==> src/rtl/issue_queue.sv <==
// Compacting issue queue: buffers renamed micro-ops, wakes them on the
// writeback tag and issues the oldest one whose sources are both ready.
module issue_queue #(
    parameter int DEPTH  = 8,
    parameter int PREG_W = 6,
    parameter int ROB_W  = 6,
    parameter int CTRL_W = 16,
    localparam int CNT_W = $clog2(DEPTH + 1),
    localparam int IDX_W = $clog2(DEPTH)
) (
    input  logic              clk,
    input  logic              reset,
    input  logic              flush,
    input  logic              disp_valid,
    output logic              disp_ready,
    input  logic [PREG_W-1:0] disp_rd,
    input  logic [PREG_W-1:0] disp_rs1,
    input  logic              disp_rs1_rdy,
    input  logic [PREG_W-1:0] disp_rs2,
    input  logic              disp_rs2_rdy,
    input  logic [ROB_W-1:0]  disp_rob_idx,
    input  logic [CTRL_W-1:0] disp_ctrl,
    input  logic              wb_valid,
    input  logic [PREG_W-1:0] wb_preg,
    output logic              issue_valid,
    input  logic              issue_ready,
    output logic [PREG_W-1:0] issue_rd,
    output logic [PREG_W-1:0] issue_rs1,
    output logic [PREG_W-1:0] issue_rs2,
    output logic [ROB_W-1:0]  issue_rob_idx,
    output logic [CTRL_W-1:0] issue_ctrl,
    output logic [CNT_W-1:0]  count
);

    typedef struct packed {
        logic [PREG_W-1:0] rd;
        logic [PREG_W-1:0] rs1;
        logic              rs1_rdy;
        logic [PREG_W-1:0] rs2;
        logic              rs2_rdy;
        logic [ROB_W-1:0]  rob_idx;
        logic [CTRL_W-1:0] ctrl;
    } entry_t;

    entry_t           ent_q   [DEPTH];
    entry_t           ent_d   [DEPTH];
    entry_t           ent_ext [DEPTH+1];
    logic [DEPTH-1:0] vld_q;
    logic [DEPTH-1:0] vld_d;
    logic [DEPTH:0]   vld_ext;
    logic [CNT_W-1:0] cnt_q;
    logic [CNT_W-1:0] cnt_d;
    logic [CNT_W-1:0] widx;
    logic [IDX_W-1:0] sel_idx;
    logic             sel_found;
    logic             disp_fire;
    logic             issue_fire;
    entry_t           new_ent;

    assign count      = cnt_q;
    assign disp_ready = (cnt_q < CNT_W'(DEPTH));
    assign disp_fire  = disp_valid && disp_ready;
    assign issue_fire = sel_found && issue_ready;
    assign widx       = cnt_q - CNT_W'(issue_fire);

    // Descending scan so the lowest qualifying index wins.
    always_comb begin
        sel_found = 1'b0;
        sel_idx   = '0;
        for (int i = DEPTH - 1; i >= 0; i--) begin
            if (vld_q[i] && ent_q[i].rs1_rdy && ent_q[i].rs2_rdy) begin
                sel_found = 1'b1;
                sel_idx   = IDX_W'(i);
            end
        end
    end

    always_comb begin
        issue_valid   = sel_found;
        issue_rd      = '0;
        issue_rs1     = '0;
        issue_rs2     = '0;
        issue_rob_idx = '0;
        issue_ctrl    = '0;
        if (sel_found) begin
            issue_rd      = ent_q[sel_idx].rd;
            issue_rs1     = ent_q[sel_idx].rs1;
            issue_rs2     = ent_q[sel_idx].rs2;
            issue_rob_idx = ent_q[sel_idx].rob_idx;
            issue_ctrl    = ent_q[sel_idx].ctrl;
        end
    end

    always_comb begin
        new_ent.rd      = disp_rd;
        new_ent.rs1     = disp_rs1;
        new_ent.rs1_rdy = disp_rs1_rdy || (wb_valid && wb_preg == disp_rs1);
        new_ent.rs2     = disp_rs2;
        new_ent.rs2_rdy = disp_rs2_rdy || (wb_valid && wb_preg == disp_rs2);
        new_ent.rob_idx = disp_rob_idx;
        new_ent.ctrl    = disp_ctrl;
    end

    // One spare empty slot above the top so the shift needs no range guard.
    always_comb begin
        for (int i = 0; i < DEPTH; i++) begin
            ent_ext[i] = ent_q[i];
            vld_ext[i] = vld_q[i];
        end
        ent_ext[DEPTH] = '0;
        vld_ext[DEPTH] = 1'b0;
    end

    // Shift first, then wake at the new position, then drop in the dispatch.
    always_comb begin
        for (int i = 0; i < DEPTH; i++) begin
            if (issue_fire && IDX_W'(i) >= sel_idx) begin
                ent_d[i] = ent_ext[i+1];
                vld_d[i] = vld_ext[i+1];
            end else begin
                ent_d[i] = ent_ext[i];
                vld_d[i] = vld_ext[i];
            end
            if (vld_d[i] && wb_valid) begin
                if (ent_d[i].rs1 == wb_preg) ent_d[i].rs1_rdy = 1'b1;
                if (ent_d[i].rs2 == wb_preg) ent_d[i].rs2_rdy = 1'b1;
            end
            if (disp_fire && widx == CNT_W'(i)) begin
                ent_d[i] = new_ent;
                vld_d[i] = 1'b1;
            end
        end
        cnt_d = cnt_q + CNT_W'(disp_fire) - CNT_W'(issue_fire);
    end

    always_ff @(posedge clk) begin
        if (reset || flush) begin
            for (int i = 0; i < DEPTH; i++) ent_q[i] <= '0;
            vld_q <= '0;
            cnt_q <= '0;
        end else begin
            for (int i = 0; i < DEPTH; i++) ent_q[i] <= ent_d[i];
            vld_q <= vld_d;
            cnt_q <= cnt_d;
        end
    end

endmodule

==> config.mk <==
export PLATFORM = ihp-sg13g2
export DESIGN_NAME = issue_queue
export DESIGN_NICKNAME = d
export VERILOG_FILES = /design/src/rtl/issue_queue.sv
export SDC_FILE = /design/constraint.sdc
export NUM_CORES = 1
export LEC_CHECK = 0
export BUFFER_PORTS_ARGS = -buffer_cell sg13g2_buf_4
export CAP_MARGIN = 20
export CORE_ASPECT_RATIO = 0.5
export CORE_UTILIZATION = 30
export CTS_CLUSTER_DIAMETER = 60
export DETAILED_ROUTE_END_ITERATION = 6
export PLACE_DENSITY_LB_ADDON = 0.05
export SYNTH_ARGS = -nofsm -noshare
export SYNTH_HDL_FRONTEND = slang
export SYNTH_SLANG_ARGS = --single-unit
==> constraint.sdc <==
create_clock -name clk -period 1.5 [get_ports clk]
set_input_delay 0.225 -clock clk [delete_from_list [all_inputs] [get_ports clk]]
set_output_delay 0.225 -clock clk [all_outputs]
set_load 0.02 [all_outputs]
==> results.md, run 1 <==
- H-tree depth: 3
- Cts hold-fix bufs: 0
- Max Cap Violations: 0
- Final slew viol count: 0
- Initial antenna violation count: 0
- Sink Count: 348
- Mapped Area: 40,600 sq um
- NetSw: roughly 4.4 mW
- Setup-failing EPs final: 389
- Fillers: 7,977
- Final hold violations: 0
- Post-synthesis sequential area ratio: 0.420
- CP endpoint kind: flop
- Final WL: 131,000 microns
- Post-route setup slack: -0.646 ns
- Distinct cells, synth: 33
- Largest net degree at the start of global routing: 9
- Synth Area per Inst: 16.5 sq um
- Hold slack: 0.128 ns
- Pwr Density: ~410 nW/um^2
- Slew margin rel.: 0.846
- Clock slew at reported path FFs: 0.03 ns
- Drt wl/cell: about 38 microns
- Violated checks: negative setup slack
- # rows: 68
- Power share of the clock group: 0.423
- Gr ovfl total: 0
- Multi-input gate area: 22,600 sq um
- Worst path cell trace: nand3_1, buf_2, buf_1, and4_2, buf_2, buf_8, buf_8, a21oi_2, nand3_1, buf_8, buf_16, a221oi_1, buf_2, xor2_1, nand4_1, o21ai_1
- Setup TNS Final: -176.91 ns
- Routed vias/inst: ~6
- Maximum fanout along the worst path: 6
- Minimum clock period: 2.15 ns
- Vias in the first global route: ~21,000
- Initial DRC Count: between 1,000 and 1,500
- Post-DP HPWL: 99,900 microns
- GP Congestion: ~0.47
- Final std cell area, no fill: 59,400 sq um
- Slowest-stage cell, CP: nand4_1
- Peak supply drop: around 22 mV
- Port Buffers: between 90 and 100
- HP Class: input pin to flop
- GRT Util Overall: 0.101
- Post-Syn Instances: 2,453
- Cell Int Power: about 20 mW
- Comb pwr share: 0.057
- CTS tree: done
- First-pass iteration count of the detailed router: 5
- Reg area: ~17,000 sq um
- Max-fanout violation count: 0
- CP Class: flop to flop
- DP Area: 49,900 sq um
- Die ar.: ~160,000 sq um
- Fin cells: 3,431
- Final Core Density: 0.445
- Tap Count: 0
- Max frequency: 0.466 GHz
- Net Sw Frac: 0.178
- Outcome: finished, violations left
- RSZ-0062 raised after global routing: true
- Die width: 555 microns
- Cells after DPL: 3,224
- Remaining DRCs: 0
- Share of post-route cells with drive strength above 1: 0.298
- Setup Slack @ Placement: -0.683 ns
- Synth Register Bits: about 350
- Worst Tran Pin Value: 0.386 ns
- Total power: 24.4 mW
- Leakage: approximately 5000 nW
- Routed Antenna Nets: 0
- Synth Warn #: 1
- Fin crit share: 1.43
- Nets: 3,458
- Die height: 295 microns
- Seq pwr share: 0.520
- Ys flop type: dfrbpq_1
- Area Overhead vs Synth: 46.4%
- Data required time at the worst endpoint: 1.66 ns
- Setup Skew: 0.0111 ns
- Crit-path max cell delay: 0.24 ns
- Initial Utilization: 0.304
- Clk buf depth: 3
- Core ar.: ~130,000 sq um
- Vias: between 20,000 and 25,000
- First-pass GRT wire length: 183,000 microns
- Startpoint types: flop
- Worst EP arrival: between 2 and 2.5 ns
- Root Buffer: buf_16
- # IOs: 100
- Number of diodes: 0
- Num CTS Buffers: slightly below 60
- Worst skew pair latency: 0.31 ns
## path summary, 6_finish.rpt
kind | from | slack (ns) | cells past startpoint | endpoint
worst min-delay path | disp_ctrl[6] | 0.13 | 3 | ent_q[5][6]$_SDFFE_PP0P_
worst min register to register | ent_q[7][3]$_SDFFE_PP0P_ | 0.32 | 2 | ent_q[7][3]$_SDFFE_PP0P_
worst max register to register | ent_q[6][22]$_SDFF_PP0_ | -0.65 | 16 | ent_q[6][29]$_SDFF_PP0_
worst max-delay path | ent_q[6][22]$_SDFF_PP0_ | -0.65 | 16 | ent_q[6][29]$_SDFF_PP0_
## layout make-up
cell class                 instances  share of cell area
multi-input combinational       1772               0.381
sequential                       348               0.287
timing repair buffer             836               0.230
clock buffer                      73              0.0535
tie                              348              0.0425
inverter                          39             0.00406
clock inverter                    15             0.00162
## layout by cell type (no fill, tap or decap), drive strengths merged, types with 3 or more instances in the layout
master,instances
dfrbpq,348
nor3,282
nand4,20
inv,54
nand2,98
nor4,14
xor2,38
a221oi,53
and2,62
or3,4
mux4,80
a21o,3
a22oi,25
tiehi,348
nand3,57
and3,17
or2,7
and4,3
buf,909
xnor2,70
nor2,565
a21oi,93
mux2,251
o21ai,26
## synth_stat cells, types with 26 or more instances
master | number | area (sq um)
and2_1 | 62 | 562
xnor2_1 | 70 | 1020
mux4_1 | 80 | 3050
buf_4 | 37 | 537
o21ai_1 | 26 | 236
inv_1 | 38 | 207
dfrbpq_1 | 348 | 17000
nand2_1 | 98 | 711
buf_2 | 76 | 689
xor2_1 | 38 | 552
mux2_1 | 251 | 4550
buf_1 | 168 | 1220
nor3_1 | 281 | 2550
a21oi_1 | 92 | 835
nor2_1 | 565 | 4100
a221oi_1 | 53 | 769
nand3_1 | 57 | 517
## sequential cells by signal, summed over array words and instances (netlist names)
| signal | count |
|---|---|
| count | 4 |
| ent_q | 336 |
| vld_q | 8 |
## critical path, delay by kind of cell (launching register included)
kind | cells | cell delay (ns)
buf+inv | 8 | 0.72
simple gates | 4 | 0.59
compound gates | 3 | 0.39
flops | 1 | 0.20
xor+xnor | 1 | 0.11
## kinds of logic (layout without fill, tap and decap cells)
group / after synthesis / after routing / share of synthesized area
AO/OA/AOI/OAI: 200 / 200 / 0.0533
XOR/XNOR: 108 / 108 / 0.0386
buffers and inverters: 332 / 963 / 0.0730
flip-flops: 348 / 348 / 0.420
multiplexers: 331 / 331 / 0.187
other: 1 / 348 / 0.000179
AND/OR/NAND/NOR: 1133 / 1133 / 0.228
## power groups by stage
| stage | Combinational (mW) | Clock, mW | Sequential, mW |
|---|---|---|---|
| 3_3_place_gp | 1.19 | 0 | 12.8 |
| 6_report | 1.40 | 10.3 | 12.7 |
| 4_1_cts | 1.24 | 10.5 | 12.7 |
| 3_5_place_dp | 1.18 | 0 | 12.8 |
| 2_1_floorplan | 0.647 | 0 | 12.8 |
| 5_1_grt | 1.53 | 10.8 | 12.7 |
## routing by layer
layer | up-vias | wire length, microns | global-route usage
Metal2 | 9460 | 66300 | 0.232
Metal3 | 287 | 62000 | 0.178
Metal1 | 10433 | - | -
Metal5 | - | 63 | 0
Metal4 | 5 | 2170 | 0.00103
## what timing repair did
action                                  4_1_cts  5_1_grt
resized for setup                           298      440
endpoints found under the setup margin      387      389
setup buffers                                85       68
pin swaps                                   114      175
No activity file was read; power rests on OpenSTA's default activity.
==> run 2, diff against run 1 <==
--- a/config.mk
+++ b/config.mk
@@ -5,8 +5,10 @@
 export SDC_FILE = /design/constraint.sdc
 export NUM_CORES = 1
 export LEC_CHECK = 0
-export BUFFER_PORTS_ARGS = -buffer_cell sg13g2_buf_4
+export BUFFER_PORTS_ARGS = -buffer_cell sg13g2_buf_2
 export CAP_MARGIN = 20
+export CELL_PAD_IN_SITES_DETAIL_PLACEMENT = 2
+export CELL_PAD_IN_SITES_GLOBAL_PLACEMENT = 2
 export CORE_ASPECT_RATIO = 0.5
 export CORE_UTILIZATION = 30
 export CTS_CLUSTER_DIAMETER = 60
==> run 2 against run 1 <==
The flow still finishes with violations (negative setup slack); critical path type is now flop to output pin; highest routed layer unchanged; total power is 0.68% lower; register-to-register slack better by 0.05 ns; final cell count is 0.38% lower; die area stayed put; largest cell class unchanged.
==> results.md, run 2 (synthesized netlist as in run 1, its figures left out) <==
- Data required time at the worst endpoint: roughly 1.3 ns
- Max frequency: around 0.45 GHz
- Die width: about 560 microns
- H-tree depth: 3
- Initial antenna violation count: 0
- Slew margin rel.: 0.817
- Max reg flops: 336
- Setup Skew: approximately 0.011 ns
- Clock slew at reported path FFs: around 0.030 ns
- GRT Util Overall: 0.110
- Tap Count: 0
- Vias: 20,212
- Violated checks: negative setup slack
- HP Class: input pin to flop
- Gr ovfl total: 0
- Drt wl/cell: 41.4 microns
- Sink Count: ~350
- Remaining DRCs: 0
- Worst skew pair latency: 0.32 ns
- Outcome: finished, violations left
- Maximum fanout along the worst path: 8
- Worst EP arrival: around 2 ns
- RSZ-0062 raised after global routing: true
- Nets: 3,446
- Setup Slack @ Placement: -0.641 ns
- # IOs: 100
- Post-route setup slack: -0.738 ns
- First-pass GRT wire length: 197,000 microns
- Post-DP HPWL: 109,000 microns
- CP endpoint kind: output pin
- Number of diodes: 0
- CP Class: flop to output pin
- Max-fanout violation count: 0
- Max Cap Violations: 0
- Final slew viol count: 0
- Routed vias/inst: 5.91
- Routed Antenna Nets: 0
- Share of post-route cells with drive strength above 1: 0.251
- CTS tree: done
- First-pass iteration count of the detailed router: 4
- Core ar.: 134,000 sq um
- Cts hold-fix bufs: 0
- Num CTS Buffers: 60
- Largest net degree at the start of global routing: 9
- Final hold violations: 0
- Peak supply drop: 12.9 mV
- Hold slack: 0.161 ns
- Minimum clock period: 2.24 ns
- Root Buffer: buf_16
- Area Overhead vs Synth: 40.9%
- Initial Utilization: 0.304
- Hold Crit Depth: 3
- Setup-failing EPs final: around 390
- Vias in the first global route: 22,339
- Fin crit share: 1.49
- Reg with most FFs: ent_q
- Startpoint types: flop
- Final Core Density: 0.428
- Leakage: 5150 nW
- GP Congestion: 0.459
- Die height: 295 microns
- # rows: 68
- Commonest non-fill, non-tap cell in the layout: nor2_1
- Number of cells on the worst reg-to-reg path: 15
- Pwr Density: 425 nW/um^2
- Worst Tran Pin Value: 0.459 ns
- Most frequent cells in the layout: nor2_1, buf_1, tiehi
- Clk buf depth: 3
- Initial DRC Count: 839
- Final WL: 141,000 microns
- Die ar.: roughly 160,000 sq um
- Port Buffers: 99
run 2: power by group:
part / total [mW] / switching (mW) / internal (mW)
clock network: 10.3 / 3.57 / 6.74
registers: 12.7 / 0.0334 / 12.7
logic: 1.27 / 0.784 / 0.482
total: 24.3 / 4.39 / 19.9
run 2: metal layers:
layer | vias to the layer above | global-route usage | routed length [microns]
Metal5 | - | 0 | 42
Metal4 | 4 | 0.0000517 | 1260
Metal3 | 223 | 0.194 | 68000
Metal2 | 9619 | 0.251 | 72100
Metal1 | 10366 | - | -
run 2: area by class of cell:
cell class	count	area (sq um)
Multi-Input combinational cell	1772	22000
Clock inverter	16	123
Timing Repair Buffer	823	12100
Clock buffer	72	3140
Tie cell	348	2530
Sequential cell	348	17100
Fill cell	8572	76400
Inverter	39	250
run 2: metrics by stage:
| stage | std cells | total power [mW] | instance area (sq um) | setup TNS [ns] |
|---|---|---|---|---|
| detailed placement | 3245 | 14.0 | 49000 | -165.73 |
| global route | 3418 | 24.9 | 57200 | -188.76 |
| finish | 3418 | 24.3 | 57200 | -146.89 |
| global placement | 3245 | 13.9 | 49000 | -154.57 |
| floorplan | 2800 | 13.4 | 43700 | -3.70 |
| CTS | 3348 | 24.3 | 53700 | -148.05 |
run 2: final timing paths:
path,start,endpoint,slack (ns)
worst min-delay path,disp_ctrl[7],ent_q[7][7]$_SDFFE_PP0P_,0.16
worst min register to register,ent_q[7][1]$_SDFFE_PP0P_,ent_q[7][1]$_SDFFE_PP0P_,0.32
worst max register to register,ent_q[3][29]$_SDFF_PP0_,ent_q[6][29]$_SDFF_PP0_,-0.60
worst max-delay path,ent_q[3][29]$_SDFF_PP0_,issue_ctrl[4],-0.74
run 2: critical path: stages, from the launching register on:
cell	delay [ns]
dfrbpq_2	0.19
buf_1	0.07
and3_1	0.09
buf_1	0.08
a221oi_1	0.15
or3_1	0.14
and2_2	0.16
buf_8	0.12
buf_16	0.10
buf_4	0.11
mux4_1	0.22
nand2_1	0.05
a21oi_2	0.10
buf_8	0.11
run 2: timing repair:
action,in CTS,in global routing
resized for setup,169,382
setup buffers,19,77
pin swaps,47,140
endpoints found under the setup margin,388,388
